`config.mk`:
```
export PLATFORM = asap7
export DESIGN_NAME = intr_controller
export DESIGN_NICKNAME = d
export VERILOG_FILES = /design/src/rtl/intr_pkg.sv /design/src/rtl/intr_prio_enc.sv /design/src/rtl/intr_controller.sv
export SDC_FILE = /design/constraint.sdc
export NUM_CORES = 1
export LEC_CHECK = 0
export BUFFER_PORTS_ARGS = -buffer_cell BUFx2_ASAP7_75t_R
export CORE_ASPECT_RATIO = 1.5
export CORE_MARGIN = 1
export CORE_UTILIZATION = 40
export CORNER = WC
export CTS_BUF_LIST = BUFx4_ASAP7_75t_R BUFx8_ASAP7_75t_R
export DETAILED_ROUTE_END_ITERATION = 12
export MAX_ROUTING_LAYER = M5
export PLACE_DENSITY = 0.61
export SLEW_MARGIN = 10
export SYNTH_ARGS = -nofsm -noshare
export SYNTH_HDL_FRONTEND = slang
export SYNTH_HIERARCHICAL = 1
export SYNTH_MINIMUM_KEEP_SIZE = 0
export SYNTH_SLANG_ARGS = --single-unit
```
`constraint.sdc`:
```
# times in ps, capacitances in fF
create_clock -name Clk -period 366 [get_ports Clk]
set_input_delay 18.3 -clock Clk [delete_from_list [all_inputs] [get_ports Clk]]
set_output_delay 18.3 -clock Clk [all_outputs]
set_load 2 [all_outputs]
```
`src/rtl/intr_pkg.sv`:
```
// -----------------------------------------------------------------------------
// intr_pkg
// Shared definitions for the interrupt controller slice:
//   - default source count and cause-index width
//   - handshake state enumeration used by the controller FSM
// -----------------------------------------------------------------------------
package intr_pkg;

   // Default geometry: four peripheral lines, two-bit cause index.
   localparam int unsigned N_SRC_DEF   = 4;
   localparam int unsigned CAUSE_W_DEF = 2;

   // Handshake with the CPU:
   //   ST_IDLE    - nothing presented, waiting for an enabled pending source
   //   ST_REQ     - Intr asserted, waiting for Inta
   //   ST_SERVICE - handler running, waiting for Eoi
   typedef enum logic [1:0] {
      ST_IDLE    = 2'd0,
      ST_REQ     = 2'd1,
      ST_SERVICE = 2'd2
   } intr_state_e;

endpackage : intr_pkg

```
`src/rtl/intr_prio_enc.sv`:
```
// -----------------------------------------------------------------------------
// intr_prio_enc
// Combinational fixed-priority encoder: the lowest set index of req wins.
//
// Ports:
//   req   in  [N_SRC-1:0]   request vector (already masked by the caller)
//   idx   out [CAUSE_W-1:0] index of the winning request (0 when none)
//   valid out 1             at least one request bit is set
// -----------------------------------------------------------------------------
module intr_prio_enc
   import intr_pkg::*;
#(
   parameter int unsigned N_SRC   = N_SRC_DEF,
   parameter int unsigned CAUSE_W = CAUSE_W_DEF
) (
   input  logic [N_SRC-1:0]   req,
   output logic [CAUSE_W-1:0] idx,
   output logic               valid
);

   always_comb begin
      // NOTE: every output of a combinational block gets a default before any
      // conditional assignment, otherwise synthesis infers a latch.
      idx   = '0;
      valid = |req;
      // Scan from the top down so the lowest set index is the last write.
      for (int i = int'(N_SRC) - 1; i >= 0; i--) begin
         if (req[i]) begin
            idx = CAUSE_W'(i);
         end
      end
   end

endmodule : intr_prio_enc

```
`src/rtl/intr_controller.sv`:
```
// -----------------------------------------------------------------------------
// intr_controller
// Edge-triggered, maskable, fixed-priority interrupt controller that drives the
// CPU's Intr/Inta handshake and waits for end-of-interrupt before presenting
// the next request. No nesting: arrivals during a handshake only accumulate in
// Pending.
//
// Ports:
//   Clk        in  1         rising-edge clock
//   Reset      in  1         synchronous, active-high reset
//   Irq        in  N_SRC     peripheral request lines (rising edge posts)
//   MaskWe     in  1         enable-mask write strobe
//   MaskWdata  in  N_SRC     new enable mask (1 = enabled)
//   Inta       in  1         CPU acknowledge pulse (honoured only in REQ)
//   Eoi        in  1         end-of-interrupt pulse (honoured only in SERVICE)
//   Intr       out 1         registered interrupt request to the CPU
//   Cause      out CAUSE_W   registered index of requested/in-service source
//   Pending    out N_SRC     posted, not yet acknowledged requests
//   Mask       out N_SRC     current enable mask
// -----------------------------------------------------------------------------
module intr_controller
   import intr_pkg::*;
#(
   parameter int unsigned N_SRC   = N_SRC_DEF,
   parameter int unsigned CAUSE_W = CAUSE_W_DEF  // must equal clog2(N_SRC)
) (
   input  logic               Clk,
   input  logic               Reset,
   input  logic [N_SRC-1:0]   Irq,
   input  logic               MaskWe,
   input  logic [N_SRC-1:0]   MaskWdata,
   input  logic               Inta,
   input  logic               Eoi,
   output logic               Intr,
   output logic [CAUSE_W-1:0] Cause,
   output logic [N_SRC-1:0]   Pending,
   output logic [N_SRC-1:0]   Mask
);

   // ---------------------------------------------------------------------------
   // State
   // ---------------------------------------------------------------------------
   intr_state_e        state_q,   state_d;
   logic [N_SRC-1:0]   history_q, history_d;
   logic [N_SRC-1:0]   pending_q, pending_d;
   logic [N_SRC-1:0]   mask_q,    mask_d;
   logic               intr_q,    intr_d;
   logic [CAUSE_W-1:0] cause_q,   cause_d;

   // ---------------------------------------------------------------------------
   // Edge detect
   // History resets to zero, so a line already high when reset releases is
   // seen as a rise on the first cycle; a line held high rises only once.
   // ---------------------------------------------------------------------------
   logic [N_SRC-1:0] rise;

   always_comb begin
      history_d = Irq;
      rise      = Irq & ~history_q;
   end

   // ---------------------------------------------------------------------------
   // Arbitration over enabled pending sources
   // ---------------------------------------------------------------------------
   logic [N_SRC-1:0]   enabled_req;
   logic [CAUSE_W-1:0] win_idx;
   logic               win_valid;

   assign enabled_req = pending_q & mask_q;

   intr_prio_enc #(
      .N_SRC   (N_SRC),
      .CAUSE_W (CAUSE_W)
   ) u_prio_enc (
      .req   (enabled_req),
      .idx   (win_idx),
      .valid (win_valid)
   );

   // ---------------------------------------------------------------------------
   // Handshake FSM, next-state and registered outputs
   // ---------------------------------------------------------------------------
   logic ack;  // Inta accepted this cycle

   always_comb begin
      state_d = state_q;
      intr_d  = intr_q;
      cause_d = cause_q;
      ack     = 1'b0;

      unique case (state_q)
         ST_IDLE: begin
            intr_d = 1'b0;
            if (win_valid) begin
               // Cause is captured once here and frozen for the whole
               // handshake; later arrivals or mask writes cannot retarget it.
               cause_d = win_idx;
               intr_d  = 1'b1;
               state_d = ST_REQ;
            end
         end

         ST_REQ: begin
            intr_d = 1'b1;
            if (Inta) begin
               ack     = 1'b1;
               intr_d  = 1'b0;
               state_d = ST_SERVICE;
            end
         end

         ST_SERVICE: begin
            intr_d = 1'b0;
            if (Eoi) begin
               state_d = ST_IDLE;
            end
         end

         default: begin
            intr_d  = 1'b0;
            state_d = ST_IDLE;
         end
      endcase
   end

   // ---------------------------------------------------------------------------
   // Pending and mask registers
   // ---------------------------------------------------------------------------
   always_comb begin
      pending_d = pending_q;
      // Clear the acknowledged source first so a coincident rise on the same
      // bit re-posts it (set wins).
      for (int i = 0; i < int'(N_SRC); i++) begin
         if (ack && (cause_q == CAUSE_W'(i))) begin
            pending_d[i] = 1'b0;
         end
      end
      pending_d = pending_d | rise;

      // Mask writes never touch Pending; masked sources simply wait.
      mask_d = MaskWe ? MaskWdata : mask_q;
   end

   // ---------------------------------------------------------------------------
   // Registers
   // ---------------------------------------------------------------------------
   always_ff @(posedge Clk) begin
      // NOTE: sequential state uses non-blocking assignments so every flop
      // samples pre-edge values regardless of statement order.
      if (Reset) begin
         state_q   <= ST_IDLE;
         history_q <= '0;
         pending_q <= '0;
         mask_q    <= '1;
         intr_q    <= 1'b0;
         cause_q   <= '0;
      end else begin
         state_q   <= state_d;
         history_q <= history_d;
         pending_q <= pending_d;
         mask_q    <= mask_d;
         intr_q    <= intr_d;
         cause_q   <= cause_d;
      end
   end

   // ---------------------------------------------------------------------------
   // Outputs
   // ---------------------------------------------------------------------------
   assign Intr    = intr_q;
   assign Cause   = cause_q;
   assign Pending = pending_q;
   assign Mask    = mask_q;

endmodule : intr_controller

```
# Word-level counts from Yosys, hierarchy flattened
# Index checks and enable logic that the tools add are counted.
[op_classes]
n_eq_ne = 8
mux = 17
bitwise_logic = 4
n_reduce_logical = 9
[op_table]
columns = ["cell", "count"]
rows = [
  ["2-bit 2-to-1 mux", 7],
  ["4-bit bitwise AND", 2],
  ["1-bit 2-to-1 mux", 8],
  ["2-bit == test (second input constant)", 3],
  ["2-bit one-hot mux with 3 select lines", 1],
  ["2-bit by 1-bit == test with 1-bit output (second input constant)", 2],
  ["1-bit logical AND", 4],
  ["2-bit zero test", 2],
  ["2-bit != test (second input constant)", 2],
  ["4-bit NOT", 1],
  ["4-bit OR", 1],
  ["4-bit OR reduction", 1],
  ["3-bit AND reduction", 1],
  ["2-bit by 1-bit != test with 1-bit output (second input constant)", 1],
  ["1-bit one-hot mux with 2 select lines", 1],
  ["2-bit AND reduction", 1],
]
[word_totals]
ff_bits = 17
in_bits = 13

# Logic depth before layout (Yosys ltp)
# Gate-level depths: netlist of the first run.
[depth]
ltp_word = 5
mapped_depth = 6

# Cells and area by module
# The synthesis of the first run kept the hierarchy.
[modules_own_cells]
columns = ["mod", "instances", "cells_each", "area_each_um2", "seq_area_each_um2"]
rows = [
  ["intr_controller", 1, 84, 10.906, 4.957],
  ["intr_prio_enc", 1, 6, 0.554, 0.000],
]

# Worst setup path before layout of the first run
# No wires, ideal clock.
[synth_path]
kind = "register to register"
startpoint = "register mask_q[1], in the netlist Mask[1]"
endpoint = "register cause_q[0], in the netlist Cause[0]"
arrival_ps = 338.6
setup_slack_ps = 19.5
stages_incl_launch_ff = 7
path_buffers = 1
cell_sequence = "DFFHQNx1 -> NOR2x1 -> OR4x2 -> NAND3x2 -> NAND2x1 -> OA211x2 -> BUFx6f"
[synth_via]
elab_chain_len = 3
[synth_lines]
columns = ["element", "line", "source"]
rows = [
  ["start, declared", "intr_controller.sv:46", "logic [N_SRC-1:0] mask_q, mask_d;"],
  ["start signal, assigned", "intr_controller.sv:161", "mask_q <= mask_d;"],
  ["4-bit bitwise AND", "intr_controller.sv:69", "assign enabled_req = pending_q & mask_q;"],
  ["named net enabled_req[1]", "intr_controller.sv:65", "logic [N_SRC-1:0] enabled_req;"],
  ["4-bit OR reduction", "intr_prio_enc.sv:25", "valid = |req;"],
  ["named net win_valid", "intr_controller.sv:67", "logic win_valid;"],
  ["2-bit AND reduction (no line)", "--", ""],
  ["end signal, assigned", "intr_controller.sv:163", "cause_q <= cause_d;"],
  ["end, declared", "intr_controller.sv:48", "logic [CAUSE_W-1:0] cause_q, cause_d;"],
]
# The timed path passes the listed nets, and every way through them passes these cells.
# A chain may end at the register's enable or synchronous reset.

# Worst setup path after layout of the first run
[layout_path]
startpoint = "register mask_q[0], in the netlist Mask[0]"
endpoint = "register cause_q[0], in the netlist Cause[0]"
# The elaborated chain is that of the path after synthesis.

==> impl_metrics.json, run 1 <==
{
  "cp_slowest_cell": "DFFHQNx1",
  "synthAdderAreaFrac_pct": 0,
  "setup_tns_ps": 0,
  "seq_area_frac_synth_pct": 43.26,
  "vdd_ir_drop_max_mv": 3.472,
  "placed_cells": 154,
  "grt_util_m2_pct": 8.316,
  "clock.fmax_mhz": 3003,
  "cp_data_arrival_time_ps": 401,
  "crit_chain": "NOR2x1 > OR4x2 > NAND3x2 > NAND2x1 > OA211x2",
  "drive_gt1_share_pct": 41.53,
  "syn_to_final_growth_pct": 27.86,
  "via_per_inst": 4.823,
  "synth-xor-area-share_pct": 0,
  "hpwl_um": 160.5,
  "critPathTopFamily": "simple AND/OR/NAND/NOR gates",
  "clock_path_buffers": 2,
  "fin_crit_sh_pct": 90.97,
  "powerDensity_nw_per_um2": 8543,
  "start_kind": "register",
  "cts_tree": "done",
  "grt-busiest-layer": "M3",
  "drc": 0,
  "worst-setup-path-type": "register to register",
  "finalMaxSlewViolations": 0,
  "dr_total_vias": 791,
  "grtUsagem4_pct": 2.052,
  "yosys.area_share.simple_pct": 29.01,
  "critPathRequiredTime_ps": 434,
  "path_clk_slew_ps": 30,
  "finalSetupViolCount": 0,
  "clk_latency_ps": 72,
  "cts_buffers": 3,
  "routabilityCongestion": 0.5626,
  "drtIter0Drc": 4,
  "outcome": "finished, final reports clean",
  "rsz0062_at_grt": "no",
  "die_area_um2": 54.50,
  "holdCritPathClass": "input port to register",
  "final_util_pct": 54.62,
  "fp-row-count": 23,
  "hold_viol": 0,
  "final_antenna_net_count": 0,
  "place_ws_ps": 37.33,
  "synthCells": 90,
  "portBuffers": 23,
  "grt_max_degree": 13,
  "root_buffer": "BUFx4",
  "synth_comb_area_leader": "simple AND/OR/NAND/NOR gates",
  "total_power_mw": 0.1252,
  "synth_compound_area_share_pct": 15.90,
  "syn_avg_cell_area_um2": 0.1273,
  "netlist_area_um2": 11.46,
  "min_period_ps": 332.9,
  "dr.pass1.iters": 2,
  "cts_max_level": 1,
  "fin_nets": 132,
  "max_slew_margin_pct": 64.74,
  "final_common_cell": "BUFx2",
  "die_w_um": 6.370,
  "cts.sinks": 17,
  "first_global_vias": 810,
  "postCtsSetupBuffers": 0,
  "p_leak_nw": 151.6,
  "endpoint_kind": "register",
  "grt_usage_pct": 6.314,
  "grt_pass1_wl_um": 337,
  "worst-path-buf-inv": 0,
  "die_y_um": 8.555,
  "layout_common_cells": "29 x BUFx2, 17 x DFFHQNx1, 13 x INVx1",
  "synth_cell_types": 19,
  "io_pins": 24,
  "m3_usage_pct": 10.22,
  "post_drt_wl_per_cell_um": 1.195,
  "fp.coreArea_um2": 26.83,
  "worst_pin_slew_ps": 112.8,
  "finalWirelength_um": 196,
  "crit_path_max_fanout": 4,
  "cpPeakStageDelay_ps": 97,
  "fin_ws_ps": 33.05,
  "initial_utilization_pct": 42.72,
  "drv_cap": 0,
  "synth_fp_nets": 103,
  "ys_seq_elements": 17,
  "overflow": 0,
  "ys_warn_count": 33,
  "antenna_cells": 0,
  "layoutNonFillerInstCount": 164,
  "fin_skew_ps": 3.240
}
==> power by group <==
group | switching [mW] | total, mW | internal [mW]
Combinational | 0.0174 | 0.0368 | 0.0194
Sequential | 0.00732 | 0.0600 | 0.0526
Clock | 0.0130 | 0.0283 | 0.0153
==> sequential cells by signal (all words and copies together) (netlist names) <==
| register | cells |
|---|---|
| Intr | 1 |
| Mask | 4 |
| Cause | 2 |
| state_q | 2 |
| history_q | 4 |
| Pending | 4 |
==> repair_timing <==
item / in CTS / in global routing
hold buffers: 6 / 0
hold endpoints to repair: 5 / 0
resized for setup: 0 / 0
==> path summary, 6_finish.rpt <==
kind / from / slack, ps / to / depth (start not counted)
min: Reset / 0.9 / Mask[2] / 2
min reg2reg: Mask[1] / 109 / Mask[1] / 2
max reg2reg: Mask[0] / 33 / Cause[0] / 5
max: Mask[0] / 33 / Cause[0] / 5
==> per-stage QoR <==
stage / hold slack [ps] / instance area (um^2)
final: 0.8906 / 14.65
after global routing: 1.005 / 14.65
after CTS: 1.939 / 14.65
after detailed placement: 57.42 / 13.81
after global placement: 57.14 / 13.81
after floorplan: 29.23 / 11.46
==> cell type report <==
cell class | count | area (um^2)
Tap cell | 46 | 1.341
Multi-Input combinational cell | 53 | 5.147
Clock buffer | 4 | 0.4082
Inverter | 15 | 0.6853
Sequential cell | 17 | 4.957
Fill cell | 152 | 12.17
Timing Repair Buffer | 29 | 2.114
==> synthesized netlist by cell type (all sizes together) <==
master	count	area, um^2
AOI21	2	0.2333
NAND3	1	0.2916
OA21	1	0.1021
NAND2	7	0.6124
OR3	3	0.2624
OA211	2	0.2333
BUF	5	0.6707
AO32	4	0.4666
OR2	5	0.4666
NOR2	12	1.050
AND3	2	0.1750
OR4	1	0.1166
DFFHQN	17	4.957
INV	15	0.6853
AO21	9	0.7873
AND2	4	0.3499
==> layer usage <==
layer / wire length, um / up-vias
M1: - / 340
M2: 73 / 400
M3: 96 / 35
M4: 12 / 16
M5: 13 / 0
M6: 0 / 0
M7: 0 / -
==> cells by family after synthesis <==
logic type,count (synthesis)
DFF,17
and+or+nand+nor,35
buffers and inverters,20
AOI/OAI and AO/OA,18
==> worst reg2reg max path: stages (launching register included) <==
cell	delay [ps]
DFFHQNx1	97
NOR2x1	40
OR4x2	84
NAND3x2	38
NAND2x1	17
OA211x2	53
Power figures use the tool's default switching activity.
==> run 2: changes to the inputs <==
--- a/config.mk
+++ b/config.mk
@@ -14,6 +14,7 @@
 export DETAILED_ROUTE_END_ITERATION = 12
 export MAX_ROUTING_LAYER = M5
 export PLACE_DENSITY = 0.61
+export SETUP_SLACK_MARGIN = 40.0
 export SLEW_MARGIN = 10
 export SYNTH_ARGS = -nofsm -noshare
 export SYNTH_HDL_FRONTEND = slang
==> constraint.sdc (replaced) <==
# times in ps, capacitances in fF
create_clock -name Clk -period 366 [get_ports Clk]
set_input_delay 54.9 -clock Clk [delete_from_list [all_inputs] [get_ports Clk]]
set_output_delay 54.9 -clock Clk [all_outputs]
set_load 2 [all_outputs]
==> impl_metrics.json, run 2 (synthesized netlist as in run 1, its figures left out) <==
{
  "clk_latency_ps": 71,
  "min_period_ps": 320.6,
  "worst-setup-path-type": "register to register",
  "cts_max_level": 1,
  "cp_data_arrival_time_ps": 388,
  "final_common_cell": "BUFx2",
  "start_kind": "register",
  "max_slew_margin_pct": 64.72,
  "hold_viol": 0,
  "fp.coreArea_um2": 26.83,
  "cts_resized": 0,
  "crit_path_max_fanout": 4,
  "grt_pass1_wl_um": 328,
  "p_leak_nw": 157.3,
  "routabilityCongestion": 0.5553,
  "worst_pin_slew_ps": 112.9,
  "cts_tree": "done",
  "drive_gt1_share_pct": 43.44,
  "path_clk_slew_ps": 30,
  "holdCritPathClass": "input port to register",
  "via_per_inst": 4.839,
  "finalSetupViolCount": 0,
  "drc": 0,
  "place_area_um2": 13.81,
  "post_drt_wl_per_cell_um": 1.161,
  "clock_path_buffers": 2,
  "finalWirelength_um": 195,
  "cts.sinks": 17,
  "powerDensity_nw_per_um2": 8598,
  "first_global_vias": 771,
  "fill_cells": 157,
  "critPathTopFamily": "simple AND/OR/NAND/NOR gates",
  "outcome": "finished, final reports clean",
  "io_pins": 24,
  "die_w_um": 6.370,
  "dr_total_vias": 813,
  "final_antenna_net_count": 0,
  "fin_skew_ps": 3.193,
  "cts_buffers": 3,
  "hold_buffers": 0,
  "initial_utilization_pct": 42.72,
  "drv_cap": 0,
  "finalMaxSlewViolations": 0,
  "critPathRequiredTime_ps": 434,
  "grt_max_degree": 13,
  "layout_common_cells": "33 x BUFx2, 17 x DFFHQNx1, 13 x INVx1",
  "portBuffers": 23,
  "crit_chain": "NOR2x1 > OR4x2 > NAND3x2 > NAND2x1 > OA211x2",
  "cpPeakStageDelay_ps": 96,
  "worst-path-buf-inv": 0,
  "worst-r2r-cell-count": 5,
  "rsz0062_at_grt": "yes",
  "cp_num_cells": 5,
  "min_path_cells": 2,
  "die_y_um": 8.555,
  "cp_slowest_cell": "DFFHQNx1",
  "setup_tns_ps": 0,
  "antenna_cells": 0,
  "drtIter0Drc": 11,
  "fp-row-count": 23,
  "syn_to_final_growth_pct": 30.41,
  "vdd_ir_drop_max_mv": 3.397,
  "fin_crit_sh_pct": 87.60,
  "dr.pass1.iters": 2,
  "overflow": 0,
  "root_buffer": "BUFx4",
  "fin_nets": 136,
  "finalInstanceArea_um2": 14.94,
  "endpoint_kind": "register",
  "clock.fmax_mhz": 3119,
  "grt_usage_pct": 6.163,
  "die_area_um2": 54.50,
  "hpwl_um": 155.7
}
==> run 2: changes by cell type in the layout (fill, tap and decap cells not counted), sizes merged <==
cell  delta
BUF      +4
==> run 2: area by class of cell <==
class	instances	area, um^2	share of cell area, %
clock buffers	4	0.4082	2.732
inverters	15	0.6853	4.585
multi-input cells	53	5.147	34.44
flip-flops and latches	17	4.957	33.17
well taps	46	1.341	8.976
repair buffers	33	2.406	16.10
==> run 2: where the power goes <==
group | internal [mW] | switching, mW
combinational | 0.0219 | 0.0188
sequential | 0.0526 | 0.00674
clock | 0.0153 | 0.0129
==> run 2: metrics by stage <==
stage / instances / power (mW) / util [%] / hold slack [ps] / setup WS [ps]
2_1_floorplan: 90 / 0.09323 / - / 65.83 / 25.56
3_3_place_gp: 154 / 0.09775 / 51.47 / 93.34 / 44.37
3_5_place_dp: 154 / 0.09811 / 51.47 / 94.13 / 40.86
4_1_cts: 160 / 0.1259 / 53.53 / 13.07 / 40.12
5_1_grt: 168 / 0.1336 / 55.71 / 11.47 / 38.98
6_report: 168 / 0.1285 / 55.71 / 13.67 / 45.40
==> run 2: per-layer routing <==
| layer | wire, um | GRT usage (%) | up-vias |
|---|---|---|---|
| M1 | - | - | 348 |
| M2 | 79 | 9.891 | 406 |
| M3 | 93 | 8.828 | 41 |
| M4 | 10 | 1.596 | 18 |
| M5 | 12 | 2.987 | 0 |
| M6 | 0 | - | 0 |
| M7 | 0 | - | - |
==> run 2: final timing paths <==
kind | startpoint | end | slack, ps
worst max-delay path | Pending[2] | Cause[1] | 45
worst min-delay path | Irq[0] | history_q[0] | 14
worst max register to register | Pending[2] | Cause[1] | 45
worst min register to register | state_q[1] | state_q[0] | 114
==> run 2: repair_timing <==
| item | in CTS | in global routing |
|---|---|---|
| setup endpoints to repair | 2 | 2 |
| endpoints found under the hold margin | 0 | 0 |
| setup buffers | 2 | 8 |
| pin swaps | 0 | 1 |
==> run 3: changes to the inputs <==
--- a/config.mk
+++ b/config.mk
@@ -8,12 +8,13 @@
 export BUFFER_PORTS_ARGS = -buffer_cell BUFx2_ASAP7_75t_R
 export CORE_ASPECT_RATIO = 1.5
 export CORE_MARGIN = 1
-export CORE_UTILIZATION = 40
+export CORE_UTILIZATION = 41
 export CORNER = WC
 export CTS_BUF_LIST = BUFx4_ASAP7_75t_R BUFx8_ASAP7_75t_R
 export DETAILED_ROUTE_END_ITERATION = 12
 export MAX_ROUTING_LAYER = M5
-export PLACE_DENSITY = 0.61
+export PLACE_DENSITY = 0.63
+export REMOVE_ABC_BUFFERS = 1
 export SETUP_SLACK_MARGIN = 40.0
 export SLEW_MARGIN = 10
 export SYNTH_ARGS = -nofsm -noshare
==> impl_metrics.json, run 3 (synthesized netlist as in run 1, its figures left out) <==
{
  "cts.sinks": 17,
  "cts_max_level": 1,
  "path_clk_slew_ps": 30,
  "final_common_cell": "BUFx2",
  "post_drt_wl_per_cell_um": 1.175,
  "cts_tree": "done",
  "hold_viol": 0,
  "clock.fmax_mhz": 3149,
  "crit_path_max_fanout": 4,
  "finalWirelength_um": 201,
  "portBuffers": 23,
  "drc": 0,
  "grt_pass1_wl_um": 334,
  "clk_latency_ps": 72,
  "drv_cap": 0,
  "root_buffer": "BUFx4",
  "routabilityCongestion": 0.5284,
  "worst-setup-path-type": "register to register",
  "dr_total_vias": 806,
  "overflow": 0,
  "fp.coreArea_um2": 26.49,
  "critPathRequiredTime_ps": 434,
  "grt-busiest-layer": "M3",
  "die_w_um": 6.316,
  "fp-row-count": 23,
  "finalSetupViolCount": 0,
  "grt_usage_pct": 6.662,
  "worst_pin_slew_ps": 117.6,
  "initial_utilization_pct": 43.26,
  "drtIter0Drc": 15,
  "io_pins": 24,
  "m3_usage_pct": 10.57,
  "hold_buffers": 0,
  "cp_data_arrival_time_ps": 386,
  "die_area_um2": 53.52,
  "fill_cells": 166,
  "dr.pass1.iters": 3,
  "fin_nets": 139,
  "outcome": "finished, final reports clean",
  "hpwl_um": 159.5,
  "syn_to_final_growth_pct": 32.31,
  "layout_common_cells": "36 x BUFx2, 17 x DFFHQNx1, 13 x INVx1",
  "vdd_ir_drop_max_mv": 3.572,
  "cts_resized": 0,
  "grtUsagem4_pct": 2.144,
  "p_leak_nw": 160.4,
  "holdCritPathClass": "input port to register",
  "die_y_um": 8.474,
  "via_per_inst": 4.713,
  "fin_skew_ps": 3.025,
  "cts_buffers": 3,
  "grt_max_degree": 13,
  "first_global_vias": 857,
  "rsz0062_at_grt": "no",
  "powerDensity_nw_per_um2": 8609,
  "fin_crit_sh_pct": 86.78,
  "antenna_cells": 0,
  "final_antenna_net_count": 0,
  "endpoint_kind": "register",
  "clock_path_buffers": 2,
  "max_slew_margin_pct": 63.26,
  "min_period_ps": 317.6,
  "grt_util_m2_pct": 8.660,
  "setup_tns_ps": 0,
  "start_kind": "register",
  "total_power_mw": 0.1305,
  "finalMaxSlewViolations": 0,
  "drive_gt1_share_pct": 44.80
}
==> run 3: cell types whose count changed in the layout (fill, tap and decap cells not counted) <==
cell / delta
BUFx2: +3
==> run 3: per-layer routing <==
metal | vias to the layer above | wire length (um)
M7 | - | 0
M6 | 0 | 0
M5 | 0 | 17
M4 | 15 | 11
M3 | 33 | 100
M2 | 404 | 71
M1 | 354 | -
==> run 3: what timing repair did <==
item / CTS / global route
pin swaps: 0 / 3
setup endpoints to repair: 2 / 2
setup buffers: 4 / 9
==> run 3: area by class of cell <==
cell class	instances	area (um^2)	area share (%)
clock buffer	4	0.4082	2.692
inverter	15	0.6853	4.519
multi-input combinational	53	5.147	33.94
sequential	17	4.957	32.69
tap	46	1.341	8.846
timing repair buffer	36	2.624	17.31
==> run 3: worst paths after layout <==
check	slack [ps]	start	to	depth (start not counted)
worst min register to register	115	history_q[3]	Pending[3]	2
worst max register to register	48	Pending[2]	Cause[0]	5
worst max-delay path	48	Pending[2]	Cause[0]	5
worst min-delay path	13	Irq[0]	history_q[0]	2
==> run 3: critical path: stages, from the launching register on <==
cell and delay [ps]:
DFFHQNx1 94, NOR2x1 31, OR4x2 79, NAND3x2 38, NAND2x1 17, OA211x2 53
==> run 3: per-stage QoR <==
stage | hold slack, ps | setup WS, ps | instance area (um^2) | cells | util, %
6_report | 13.26 | 48.40 | 15.16 | 171 | 57.24
3_5_place_dp | 94.36 | 34.89 | 13.81 | 154 | 52.12
4_1_cts | 12.35 | 40.74 | 14.51 | 162 | 54.76
3_3_place_gp | 93.54 | 37.83 | 13.81 | 154 | 52.12
2_1_floorplan | 46.22 | 46.23 | 10.79 | 85 | -
5_1_grt | 11.05 | 39.75 | 15.16 | 171 | 57.24
==> run 3: report_power, final <==
| group | internal (mW) | switching [mW] | leakage, nW |
|---|---|---|---|
| clock | 0.0153 | 0.0131 | 6.60 |
| sequential | 0.0526 | 0.00635 | 51.3 |
| combinational | 0.0234 | 0.0196 | 103 |
